## src/rtl/audio_dac_out_pkg.sv

```systemverilog
// Shared constants and helpers for the audio DAC output path.
//   SAMPLE_W        : width of generator samples and the effective level
//   GAIN_MAX        : top of the soft-mute gain ramp (gain / 8 = unity)
//   PWM_STEPS       : PWM period length in clocks
//   DEFAULT_CLK_DIV : clocks per sample period (25 MHz / 16384 Hz)
package audio_dac_out_pkg;

  localparam int unsigned SAMPLE_W        = 4;
  localparam int unsigned GAIN_W          = 4;
  localparam int unsigned GAIN_MAX        = 8;
  localparam int unsigned PWM_STEPS       = 16;
  localparam int unsigned PWM_W           = $clog2(PWM_STEPS);
  localparam int unsigned PROD_W          = 7;
  localparam int unsigned DEFAULT_CLK_DIV = 1526;

  typedef enum logic {
    RAMP_UP   = 1'b0,
    RAMP_DOWN = 1'b1
  } ramp_dir_e;

  // One ramp step, saturating at 0 and GAIN_MAX.
  function automatic logic [GAIN_W-1:0] gain_step(input logic [GAIN_W-1:0] gain,
                                                  input ramp_dir_e       dir);
    logic [GAIN_W-1:0] nxt;
    nxt = gain;
    if (dir == RAMP_DOWN) begin
      if (gain != '0) nxt = gain - GAIN_W'(1);
    end else begin
      if (gain < GAIN_W'(GAIN_MAX)) nxt = gain + GAIN_W'(1);
    end
    return nxt;
  endfunction

endpackage

```

## src/rtl/audio_dac_out_sd_mod1.sv

```systemverilog
// First-order sigma-delta modulator.
//   clock, reset_n : system clock, async active-low reset
//   eff            : effective sample level (0..15)
//   sd_out         : 1-bit density-modulated output, ones density = eff/16
// The carry out of a 4-bit phase accumulator is the output bit; the carry is
// kept as bit 4 of the accumulator register so sd_out is a flop output.
module sd_mod1
  import audio_dac_out_pkg::*;
(
  input  logic                clock,
  input  logic                reset_n,
  input  logic [SAMPLE_W-1:0] eff,
  output logic                sd_out
);

  logic [SAMPLE_W:0] sd_acc;

  always_ff @(posedge clock or negedge reset_n) begin
    if (!reset_n) begin
      sd_acc <= '0;
    end else begin
      sd_acc <= {1'b0, sd_acc[SAMPLE_W-1:0]} + {1'b0, eff};
    end
  end

  assign sd_out = sd_acc[SAMPLE_W];

endmodule

```

## src/rtl/audio_dac_out.sv

```systemverilog
// Audio DAC output stage: sample-rate divider, sample capture, volume
// attenuation, click-free mute ramp, PWM and sigma-delta outputs.
//   clock, reset_n : system clock, async active-low reset
//   sample_ena     : one-cycle request strobe to the sound generator
//   sample         : generator sample, valid the cycle after sample_ena
//   volume         : 3 = full scale .. 0 = 1/8
//   mute           : ramp gain down to silence while high
//   pwm_out        : 16-step PWM output
//   sd_out         : first-order sigma-delta output
//   level          : effective sample value for debug display
module audio_dac_out
  import audio_dac_out_pkg::*;
#(
  parameter int unsigned CLK_DIV = DEFAULT_CLK_DIV
) (
  input  logic                clock,
  input  logic                reset_n,
  output logic                sample_ena,
  input  logic [SAMPLE_W-1:0] sample,
  input  logic [1:0]          volume,
  input  logic                mute,
  output logic                pwm_out,
  output logic                sd_out,
  output logic [SAMPLE_W-1:0] level
);

  if (CLK_DIV < 4) begin : g_bad_clk_div
    $error("audio_dac_out: CLK_DIV must be at least 4");
  end

  localparam int unsigned     DIV_W    = $clog2(CLK_DIV);
  localparam logic [DIV_W-1:0] DIV_LAST = DIV_W'(CLK_DIV - 1);

  logic [DIV_W-1:0]    div_cnt;
  logic                cap_stb;
  logic                eff_stb;
  logic [SAMPLE_W-1:0] held;
  logic [GAIN_W-1:0]   gain;
  logic [SAMPLE_W-1:0] scaled;
  logic [PROD_W-1:0]   prod;
  logic [SAMPLE_W-1:0] eff;
  logic [PWM_W-1:0]    pwm_cnt;
  logic [SAMPLE_W-1:0] pwm_duty;
  ramp_dir_e           dir;

  // Sample-rate divider; the strobe is a decode of the counter register.
  always_ff @(posedge clock or negedge reset_n) begin
    if (!reset_n) begin
      div_cnt <= '0;
    end else if (div_cnt == DIV_LAST) begin
      div_cnt <= '0;
    end else begin
      div_cnt <= div_cnt + DIV_W'(1);
    end
  end

  assign sample_ena = (div_cnt == DIV_LAST);

  assign dir = mute ? RAMP_DOWN : RAMP_UP;

  // The generator answers one cycle after the request, so capture and the
  // gain step happen on the delayed strobe; eff follows one cycle later.
  always_ff @(posedge clock or negedge reset_n) begin
    if (!reset_n) begin
      cap_stb <= 1'b0;
      eff_stb <= 1'b0;
      held    <= '0;
      gain    <= '0;
    end else begin
      cap_stb <= sample_ena;
      eff_stb <= cap_stb;
      if (cap_stb) begin
        held <= sample;
        gain <= gain_step(gain, dir);
      end
    end
  end

  always_comb begin
    scaled = held >> (2'd3 - volume);
    prod   = {3'b000, scaled} * {3'b000, gain};
  end

  always_ff @(posedge clock or negedge reset_n) begin
    if (!reset_n) begin
      eff <= '0;
    end else if (eff_stb) begin
      eff <= prod[PROD_W-1:PROD_W-SAMPLE_W];
    end
  end

  assign level = eff;

  // Duty only changes at the period boundary so every PWM period is whole.
  always_ff @(posedge clock or negedge reset_n) begin
    if (!reset_n) begin
      pwm_cnt  <= '0;
      pwm_duty <= '0;
      pwm_out  <= 1'b0;
    end else begin
      pwm_cnt <= pwm_cnt + PWM_W'(1);
      if (pwm_cnt == '1) pwm_duty <= eff;
      pwm_out <= (pwm_cnt < pwm_duty);
    end
  end

  sd_mod1 u_sd_mod1 (
    .clock   (clock),
    .reset_n (reset_n),
    .eff     (eff),
    .sd_out  (sd_out)
  );

endmodule

```

## config.mk

```make
export PLATFORM = asap7
export DESIGN_NAME = audio_dac_out
export DESIGN_NICKNAME = d
export VERILOG_FILES = /design/src/rtl/audio_dac_out_pkg.sv /design/src/rtl/audio_dac_out_sd_mod1.sv /design/src/rtl/audio_dac_out.sv
export SDC_FILE = /design/constraint.sdc
export NUM_CORES = 1
export LEC_CHECK = 0
export ABC_AREA = 0
export BUFFER_PORTS_ARGS = -buffer_cell BUFx2_ASAP7_75t_R
export CORE_ASPECT_RATIO = 0.5
export CORE_UTILIZATION = 35
export CORNER = BC
export CTS_BUF_LIST = BUFx4_ASAP7_75t_R BUFx8_ASAP7_75t_R
export CTS_CLUSTER_DIAMETER = 20
export DETAILED_ROUTE_END_ITERATION = 16
export SLEW_MARGIN = 40
export SYNTH_ARGS = -nofsm -noshare
export SYNTH_HDL_FRONTEND = slang
export SYNTH_SLANG_ARGS = --single-unit
export TNS_END_PERCENT = 30
```

## constraint.sdc

```tcl
# times in ps, capacitances in fF
create_clock -name clock -period 410 [get_ports clock]
set_input_delay 61.5 -clock clock [delete_from_list [all_inputs] [get_ports clock]]
set_output_delay 61.5 -clock clock [all_outputs]
set_load 10 [all_outputs]
```

==> results.sh, run 1 <==
export IMPL_stdcell_area_um2=39.4
export IMPL_grt_pass1_wl_um=865
export IMPL_synth_async_reset_ratio_pct=100
export IMPL_cp_start_kind="flip-flop"
export IMPL_slowest_delay_ps=57
export IMPL_grt_ovfl_total=0
export IMPL_period_share_pct=94.4
export IMPL_fmax_mhz=2580
export IMPL_whs_ps=29.8
export IMPL_yosysWarnings=1
export IMPL_grtUsageTotal_pct=4.84
export IMPL_clock_latency_ps=42
export IMPL_synthFlopType="DFFASRHQNx1"
export IMPL_fin_setup_tns_ps=0
export IMPL_core_um2=92.6
export IMPL_vias=2008
export IMPL_cp_arrival_ps=416
export IMPL_final_hold_viol_count=0
export IMPL_rrSetupSlack_ps=23
export IMPL_drt_iter0_markers=36
export IMPL_worstHoldEndpoint="held[0]$_DFFE_PN0P_"
export IMPL_crit_buf_inv=0
export IMPL_crit_chain="AO211x2 > AO21x1 > XNOR2x2 > XOR2x2 > FAx1 > OR2x2 > OR5x1 > OA211x2 > FAx1 > XNOR2x2 > XNOR2x2 > OA21x2"
export IMPL_io_pins=16
export IMPL_end_kind="flip-flop"
export IMPL_reg2reg_to="level[2]$_DFFE_PN0P_"
export IMPL_cp_required_ps=439
export IMPL_hp_start="sample[0]"
export IMPL_hold_depth=3
export IMPL_cts_buffer_depth=2
export IMPL_worstMarginPinSlew_ps=127
export IMPL_top_layer="M5"
export IMPL_cp_slowest_cell="DFFASRHQNx1"
export IMPL_h_tree_depth=2
export IMPL_diodes=0
export IMPL_drive_gt1_share_pct=37.3
export IMPL_first_pass_iters=2
export IMPL_finalMaxSlewViolations=0
export IMPL_gp_congestion=0.523
export IMPL_final_cell_mix="DFFASRHQNx1, TIEHIx1, INVx1, BUFx3, BUFx2"
export IMPL_initial_core_util_pct=35.9
export IMPL_worstSetupPathType="flip-flop to flip-flop"
export IMPL_power_uw=283
export IMPL_postPlaceCellArea_um2=38.5
export IMPL_fp_dieH_um=8.89
export IMPL_postCtsHoldBufs=0
export IMPL_worstRegToRegCells=12
export IMPL_clock_sinks=39
export IMPL_finClkSkew_ps=2.61
export IMPL_wl_um=504
export IMPL_maxCapViolCount=0
export IMPL_synthCells=214
export IMPL_dp_slack_ps=-5.03
export IMPL_layout_nets=302
export IMPL_ir_drop_v=0.00143
export IMPL_syn_avg_cell_area_um2=0.155
export IMPL_regToRegStartpoint="held[2]$_DFFE_PN0P_"
export IMPL_drt_m2_wl_um=201
export IMPL_leakagePower_uw=0.0211
export IMPL_remaining_drc_errors=0
export IMPL_ant_nets=0
export IMPL_cts_resized=0
export IMPL_synth_cell_types=32
export IMPL_clockRootBuffer="BUFx4"
export IMPL_clk_pin_slew_ps=16
export IMPL_critPathMaxFanout=5
export IMPL_cts_inserted_buffers=5
export IMPL_num_rows=25
export IMPL_crit_top_cell="XNOR2x2"
export IMPL_cts_tree="built"
export IMPL_grt_max_degree=40
export IMPL_critical_path_top_delay_family="XOR/XNOR gates"
export IMPL_power_density_nw_per_um2=7170
export IMPL_grt_pass1_vias=1943
export IMPL_layout_min_cycle_time_ps=387
export IMPL_setup_viol_count_final=0
export IMPL_dp_hpwl_um=399
export IMPL_hold_class="input port to flip-flop"
export IMPL_synth_seq_cells=39
export IMPL_status="completed"
export IMPL_die_x_um=15.8
export IMPL_wl_per_cell_um=1.50
export IMPL_relSlewSlack_pct=60.5
export IMPL_postLayoutSetupSlackWorst_ps=23.0
export IMPL_cts_setup_buffers=0
export IMPL_yosysSeqAreaShare_pct=44.5
export IMPL_die_area_um2=140
export IMPL_rsz0062_at_grt="no"
export IMPL_syn_to_final_growth_pct=18.8
export IMPL_drt_vias_per_instance=5.96
export IMPL_io_buffers=15
export IMPL_syn_cell_area_um2=33.2
export IMPL_wl_m3_um=255
export IMPL_route_m4_wl_um=30
==> cells by family after synthesis <==
| kind of cell | Yosys count | share of synthesized area, % |
|---|---|---|
| and+or+nand+nor | 66 | 18.4 |
| AOI/OAI and AO/OA | 41 | 15.5 |
| DFF | 39 | 44.5 |
| buffers and inverters | 35 | 5.49 |
| xor gates and xnor gates | 20 | 9.66 |
| adders and majority gates | 12 | 6.28 |
| other | 1 | 0.132 |
==> final cells by class <==
cell class,instances,area (um^2)
inverters,29,1.31
tie cells,39,1.71
clock buffers,8,0.962
flip-flops and latches,39,14.8
repair buffers,33,2.67
well taps,50,1.46
fillers,473,53.1
multi-input cells,139,16.5
==> routing by layer <==
metal,track usage (%),up-vias
M3,10.1,52
M5,1.68,0
M7,0,-
M2,9.93,1147
M4,1.81,13
M1,-,796
M6,0,0
==> where the power goes <==
part	internal, uW	total, uW	switching [uW]
combinational	30.9	71.8	40.9
clock	56.8	103	46.4
sequential	105	108	2.48
total	193	283	89.8
==> Yosys cell counts (3+ instances only) <==
cell type,count,area (um^2)
AO21x1,12,1.05
DFFASRHQNx1,39,14.8
OR5x1,3,0.350
OR2x2,9,0.787
XNOR2x2,9,1.44
AND2x2,13,1.14
OA21x2,6,0.612
OAI21x1,12,1.40
AND3x1,4,0.350
OR4x1,3,0.306
FAx1,7,1.43
MAJx2,5,0.656
NAND2x1,10,0.875
AO211x2,6,1.40
INVx1,27,1.18
XOR2x2,11,1.76
OR3x1,9,0.787
BUFx2,5,0.365
NOR2x1,9,0.787
==> metrics by stage <==
step / util, % / std cells
finish: 42.6 / 337
global placement: 41.6 / 329
CTS: 42.6 / 337
floorplan: - / 252
global route: 42.6 / 337
detailed placement: 41.6 / 329
==> worst register-to-register path, stage by stage, from the launching register on <==
cell and delay, ps:
DFFASRHQNx1 57, AO211x2 31, AO21x1 17, XNOR2x2 26
XOR2x2 21, FAx1 53, OR2x2 24, OR5x1 32
OA211x2 30, FAx1 18, XNOR2x2 30, XNOR2x2 20
OA21x2 14
==> flip-flops by register name, indices dropped and copies added, names as in the netlist <==
register and count:
pwm_cnt 4, gain 4, eff_stb 1, div_cnt 11, pwm_out 1, cap_stb 1, level 4, pwm_duty 4
u_sd_mod1.sd_acc 5, held 4
==> worst max-delay path by stage <==
stage | cells past startpoint | slack (ps) | endpoint | startpoint
after floorplan | 14 | 9 | level[2]$_DFFE_PN0P_ | volume[1]
after global placement | 14 | 2 | level[2]$_DFFE_PN0P_ | volume[1]
after detailed placement | 14 | -5 | level[2]$_DFFE_PN0P_ | volume[1]
after CTS | 12 | 21 | level[2]$_DFFE_PN0P_ | held[2]$_DFFE_PN0P_
after global routing | 12 | 9 | level[2]$_DFFE_PN0P_ | held[2]$_DFFE_PN0P_
final | 12 | 23 | level[2]$_DFFE_PN0P_ | held[2]$_DFFE_PN0P_
Power figures use the tool's default switching activity.
==> run 2: changes to the inputs <==
Settings changed: BUFFER_PORTS_ARGS -buffer_cell BUFx2_ASAP7_75t_R to -buffer_cell BUFx4_ASAP7_75t_R, CORE_UTILIZATION 35 to 45, PLACE_DENSITY set to 0.66.
==> results.sh, run 2 (synthesized netlist as in run 1, its figures left out) <==
export IMPL_diodes=0
export IMPL_drive_gt1_share_pct=36.6
export IMPL_postCtsHoldBufs=0
export IMPL_fmax_mhz=2560
export IMPL_slowest_delay_ps=57
export IMPL_finalMaxSlewViolations=0
export IMPL_whs_ps=23.9
export IMPL_cp_slowest_cell="DFFASRHQNx1"
export IMPL_rrSetupSlack_ps=20
export IMPL_m2_usage_pct=12.2
export IMPL_worstSetupPathType="flip-flop to flip-flop"
export IMPL_wl_per_cell_um=1.47
export IMPL_cts_buffer_depth=2
export IMPL_largest_reg_flops=11
export IMPL_layout_nets=299
export IMPL_cp_arrival_ps=419
export IMPL_worst_path_stages=12
export IMPL_cts_inserted_buffers=5
export IMPL_top_usage_layer="M2"
export IMPL_finClkSkew_ps=2.20
export IMPL_worstMarginPinSlew_ps=98.1
export IMPL_clock_latency_ps=42
export IMPL_relSlewSlack_pct=69.3
export IMPL_critical_path_top_delay_family="XOR/XNOR gates"
export IMPL_crit_chain="AO211x2 > AO21x1 > XNOR2x2 > XOR2x2 > FAx1 > OR2x2 > OR5x1 > OA211x2 > FAx1 > XNOR2x2 > XNOR2x2 > OA21x2"
export IMPL_leakagePower_uw=0.0211
export IMPL_reg2reg_to="level[2]$_DFFE_PN0P_"
export IMPL_final_hold_viol_count=0
export IMPL_cts_tree="built"
export IMPL_crit_top_cell="XNOR2x2"
export IMPL_clk_pin_slew_ps=16
export IMPL_layout_min_cycle_time_ps=390
export IMPL_initial_core_util_pct=46.2
export IMPL_vias=2016
export IMPL_status="completed"
export IMPL_grt_pass1_wl_um=836
export IMPL_setup_viol_count_final=0
export IMPL_io_pins=16
export IMPL_syn_to_final_growth_pct=18.2
export IMPL_grtUsageTotal_pct=5.64
export IMPL_clock_sinks=39
export IMPL_top_register="div_cnt"
export IMPL_remaining_drc_errors=0
export IMPL_placedCellCount=320
export IMPL_cts_setup_buffers=0
export IMPL_power_density_nw_per_um2=6830
export IMPL_cts_resized=0
export IMPL_core_um2=71.9
export IMPL_ir_drop_v=0.00232
export IMPL_first_pass_iters=3
export IMPL_ant_nets=0
export IMPL_die_area_um2=114
export IMPL_die_x_um=14.1
export IMPL_num_rows=22
export IMPL_drt_iter0_markers=31
export IMPL_crit_buf_inv=0
export IMPL_regToRegStartpoint="held[3]$_DFFE_PN0P_"
export IMPL_grt_ovfl_total=0
export IMPL_wl_um=481
export IMPL_grt_pass1_vias=1929
export IMPL_worstRegToRegCells=12
export IMPL_post_route_util_pct=54.6
export IMPL_use_m3_pct=11.4
export IMPL_gp_congestion=0.563
export IMPL_critPathMaxFanout=6
export IMPL_cp_required_ps=439
export IMPL_end_kind="flip-flop"
export IMPL_io_buffers=15
export IMPL_final_cell_mix="DFFASRHQNx1, TIEHIx1, INVx1, BUFx4, BUFx3"
export IMPL_dp_hpwl_um=380
export IMPL_clockRootBuffer="BUFx4"
export IMPL_fin_cells=328
export IMPL_grt_max_degree=40
export IMPL_biggestRegsByFlops="div_cnt (11), u_sd_mod1.sd_acc (5)"
export IMPL_period_share_pct=95.2
export IMPL_cp_start_kind="flip-flop"
export IMPL_fp_dieH_um=8.07
export IMPL_h_tree_depth=2
export IMPL_hold_class="input port to async pin"
export IMPL_drt_vias_per_instance=6.15
export IMPL_m4_usage_pct=2.44
export IMPL_worstSetupStartpoint="held[3]$_DFFE_PN0P_"
export IMPL_crit_end="level[2]$_DFFE_PN0P_"
export IMPL_rsz0062_at_grt="no"
export IMPL_maxCapViolCount=0
==> run 2: stage by stage <==
stage / worst slack [ps] / TNS, ps / power [uW] / cell area (um^2)
after floorplan: 9.48 / 0 / 167 / 34.9
after global placement: 0.650 / 0 / 184 / 38.5
after detailed placement: -7.68 / -7.68 / 185 / 38.5
after CTS: 21.2 / 0 / 271 / 39.2
after global routing: 9.24 / 0 / 277 / 39.2
final: 19.7 / 0 / 268 / 39.2
==> run 2: worst register-to-register path: cells and delay by family, from the launching register on <==
family	cells	stage delay, ps
flops	1	57
simple gates	2	57
compound gates	4	93
fa+ha+maj	2	73
xor+xnor	4	97
==> run 2: worst min path at each step <==
stage / end / slack (ps) / cells past startpoint
2_1_floorplan: held[0]$_DFFE_PN0P_ / 36 / 1
3_3_place_gp: held[0]$_DFFE_PN0P_ / 39 / 1
3_5_place_dp: held[0]$_DFFE_PN0P_ / 40 / 1
4_1_cts: pwm_cnt[2]$_DFF_PN0_ / 31 / 1
5_1_grt: pwm_out$_DFF_PN0_ / 29 / 1
6_report: pwm_cnt[2]$_DFF_PN0_ / 24 / 1
==> run 2: final cells by class <==
| cell class | count | area, um^2 |
|---|---|---|
| fill | 369 | 32.6 |
| multi-input combinational | 139 | 16.5 |
| sequential | 39 | 14.8 |
| timing repair buffer | 30 | 2.84 |
| tie | 39 | 1.71 |
| inverter | 29 | 1.31 |
| tap | 44 | 1.28 |
| clock buffer | 7 | 0.714 |
| clock inverter | 1 | 0.0583 |
==> run 2: power breakdown <==
part	total, uW	switching, uW	leakage (uW)	internal, uW
clock	86.0	44.6	0.000565	41.5
combinational	73.3	39.9	0.0163	33.4
sequential	109	3.60	0.00429	105
total	268	88.1	0.0211	180
==> run 2: metal layers <==
| metal | up-vias | share of wire (%) | routed length (um) |
|---|---|---|---|
| M5 | 0 | 2.3 | 11 |
| M2 | 1147 | 39 | 188 |
| M3 | 67 | 51 | 246 |
| M6 | 0 | 0 | 0 |
| M1 | 789 | - | - |
| M7 | - | 0 | 0 |
| M4 | 13 | 7.3 | 35 |
==> run 3: changes to the inputs <==
Settings changed: ABC_AREA 0 to 1.
==> results.sh, run 3 <==
export IMPL_status="completed"
export IMPL_clock_sinks=39
export IMPL_initial_core_util_pct=47.1
export IMPL_relSlewSlack_pct=74.4
export IMPL_slowest_delay_ps=58
export IMPL_cts_buffer_depth=2
export IMPL_drive_gt1_share_pct=19.4
export IMPL_top_register="div_cnt"
export IMPL_wl_per_cell_um=1.41
export IMPL_yosysSeqAreaShare_pct=42.7
export IMPL_cp_arrival_ps=360
export IMPL_cp_required_ps=439
export IMPL_wl_m3_um=257
export IMPL_synthCells=251
export IMPL_finalMaxSlewViolations=0
export IMPL_worstMarginPinSlew_ps=82.0
export IMPL_setup_viol_count_final=0
export IMPL_wl_um=499
export IMPL_power_density_nw_per_um2=5220
export IMPL_yosysTopAreaCell="DFFASRHQNx1"
export IMPL_fp_dieH_um=8.20
export IMPL_remaining_drc_errors=0
export IMPL_postPlaceCellArea_um2=38.6
export IMPL_layout_min_cycle_time_ps=332
export IMPL_fmax_mhz=3010
export IMPL_clock_latency_ps=42
export IMPL_period_share_pct=80.9
export IMPL_clockRootBuffer="BUFx4"
export IMPL_cts_tree="built"
export IMPL_critPathMaxFanout=4
export IMPL_synthFlopType="DFFASRHQNx1"
export IMPL_postCtsHoldBufs=0
export IMPL_rrSetupSlack_ps=78
export IMPL_largest_reg_flops=11
export IMPL_leakagePower_uw=0.0215
export IMPL_regToRegStartpoint="held[2]$_DFFE_PN0P_"
export IMPL_netSwitchingPower_uw=64.6
export IMPL_io_buffers=15
export IMPL_grt_pass1_wl_um=912
export IMPL_drt_m2_wl_um=195
export IMPL_yosys_area_share_simple_pct=21.0
export IMPL_synth_async_reset_ratio_pct=100
export IMPL_grt_max_degree=40
export IMPL_grt_pass1_vias=2148
export IMPL_die_area_um2=118
export IMPL_die_x_um=14.4
export IMPL_final_common_cell="INVx1"
export IMPL_maxCapViolCount=0
export IMPL_cp_start_kind="flip-flop"
export IMPL_whs_ps=25.9
export IMPL_grt_ovfl_total=0
export IMPL_syn_avg_cell_area_um2=0.138
export IMPL_finClkSkew_ps=2.61
export IMPL_route_m4_wl_um=34
export IMPL_final_cell_mix="INVx1, DFFASRHQNx1, TIEHIx1, NOR2x1, BUFx4"
export IMPL_drt_vias_per_instance=5.96
export IMPL_synthAdderAreaFrac_pct=5.65
export IMPL_crit_chain="NOR2x1 > INVx1 > AOI21x1 > NAND2x1 > XOR2x2 > XOR2x2 > FAx1 > INVx1 > NAND3x1 > OAI21x1 > NAND2x1 > OAI21x1 > XOR2x1 > OAI21x1"
export IMPL_ir_drop_v=0.00179
export IMPL_synthTopCellsByArea="DFFASRHQNx1, NOR2x1, INVx1"
export IMPL_rsz0062_at_grt="no"
export IMPL_ys_top_cells_by_count="INVx1, DFFASRHQNx1, NOR2x1, NAND2x1, AO21x1"
export IMPL_vias=2103
export IMPL_clk_pin_slew_ps=18
export IMPL_post_route_util_pct=53.6
export IMPL_ant_nets=0
export IMPL_synth_comb_area_leader="simple AND/OR/NAND/NOR gates"
export IMPL_cts_setup_buffers=0
export IMPL_cp_slowest_cell="DFFASRHQNx1"
export IMPL_hold_class="input port to async pin"
export IMPL_worstSetupPathType="flip-flop to flip-flop"
export IMPL_end_kind="flip-flop"
export IMPL_switching_share_pct=31.4
export IMPL_num_rows=22
export IMPL_grtUsageTotal_pct=5.86
export IMPL_io_pins=16
export IMPL_top_layer="M5"
export IMPL_gp_congestion=0.505
export IMPL_core_um2=73.5
export IMPL_yosysWarnings=1
export IMPL_p_int_uw=141
export IMPL_synth_xor_xnor_area_share_pct=8.47
export IMPL_power_uw=206
export IMPL_fill_cells=401
export IMPL_syn_to_final_growth_pct=13.7
export IMPL_drt_iter0_markers=53
export IMPL_combPwrFrac_pct=10.3
export IMPL_cts_inserted_buffers=5
export IMPL_synth_compound_area_share_pct=13.3
export IMPL_stdcell_area_um2=39.4
export IMPL_syn_cell_area_um2=34.6
export IMPL_synth_most_common_cell="INVx1"
export IMPL_synth_seq_cells=39
export IMPL_reg2reg_to="level[3]$_DFFE_PN0P_"
export IMPL_cts_resized=0
export IMPL_seqPwrFrac_pct=47.8
export IMPL_h_tree_depth=2
export IMPL_first_pass_iters=2
export IMPL_crit_top_cell="OAI21x1"
export IMPL_diodes=0
export IMPL_worstRegToRegCells=14
export IMPL_synth_top_cell_area_share_pct=42.7
export IMPL_clock_power_share_pct=41.9
export IMPL_synth_cell_types=30
export IMPL_final_hold_viol_count=0
export IMPL_dp_hpwl_um=396
export IMPL_layout_nets=324
export IMPL_fin_setup_tns_ps=0
export IMPL_biggestRegsByFlops="div_cnt (11), u_sd_mod1.sd_acc (5)"
export IMPL_crit_buf_inv=2
export IMPL_critical_path_top_delay_family="XOR/XNOR gates"
run 3: cell type report:
class	instances	area, um^2	share of cell area (%)
Tie cell	39	1.71	4.33
Inverter	56	2.52	6.41
Timing Repair Buffer	15	1.53	3.89
Tap cell	44	1.28	3.26
Multi-Input combinational cell	152	16.8	42.6
Clock inverter	2	0.146	0.371
Sequential cell	39	14.8	37.6
Clock buffer	6	0.612	1.56
run 3: power groups by stage:
stage / combinational [uW] / sequential, uW / clock [uW]
floorplan: 16.6 / 100 / 0
global placement: 20.9 / 101 / 0
detailed placement: 21.2 / 101 / 0
CTS: 21.2 / 98.2 / 88.1
global route: 22.5 / 98.2 / 92.0
finish: 21.2 / 98.2 / 86.2
run 3: worst max path at each step:
stage	startpoint	to	slack, ps	cells past startpoint
after CTS	held[2]$_DFFE_PN0P_	level[3]$_DFFE_PN0P_	77	14
after detailed placement	volume[0]	level[3]$_DFFE_PN0P_	52	15
after global routing	held[2]$_DFFE_PN0P_	level[3]$_DFFE_PN0P_	64	14
final	held[2]$_DFFE_PN0P_	level[3]$_DFFE_PN0P_	78	14
after floorplan	volume[1]	level[3]$_DFFE_PN0P_	79	15
after global placement	volume[0]	level[3]$_DFFE_PN0P_	58	15
run 3: through the flow:
step           cells  setup slack (ps)
2_1_floorplan    289              78.8
3_3_place_gp     345              58.5
3_5_place_dp     345              52.3
4_1_cts          353              77.2
5_1_grt          353              64.2
6_report         353              78.3
run 3: cells by family after synthesis:
logic type               after synthesis
flip-flops                            39
buffers and inverters                 59
other                                  1
XOR/XNOR                              18
AND/OR/NAND/NOR                       79
adder cells (fa/ha/maj)               11
AO/OA/AOI/OAI                         44
run 3: per-layer routing:
| metal | global-route usage (%) | up-vias |
|---|---|---|
| M6 | 0 | 0 |
| M2 | 12.4 | 1173 |
| M4 | 2.22 | 15 |
| M1 | - | 829 |
| M5 | 1.27 | 0 |
| M7 | 0 | - |
| M3 | 12.6 | 86 |
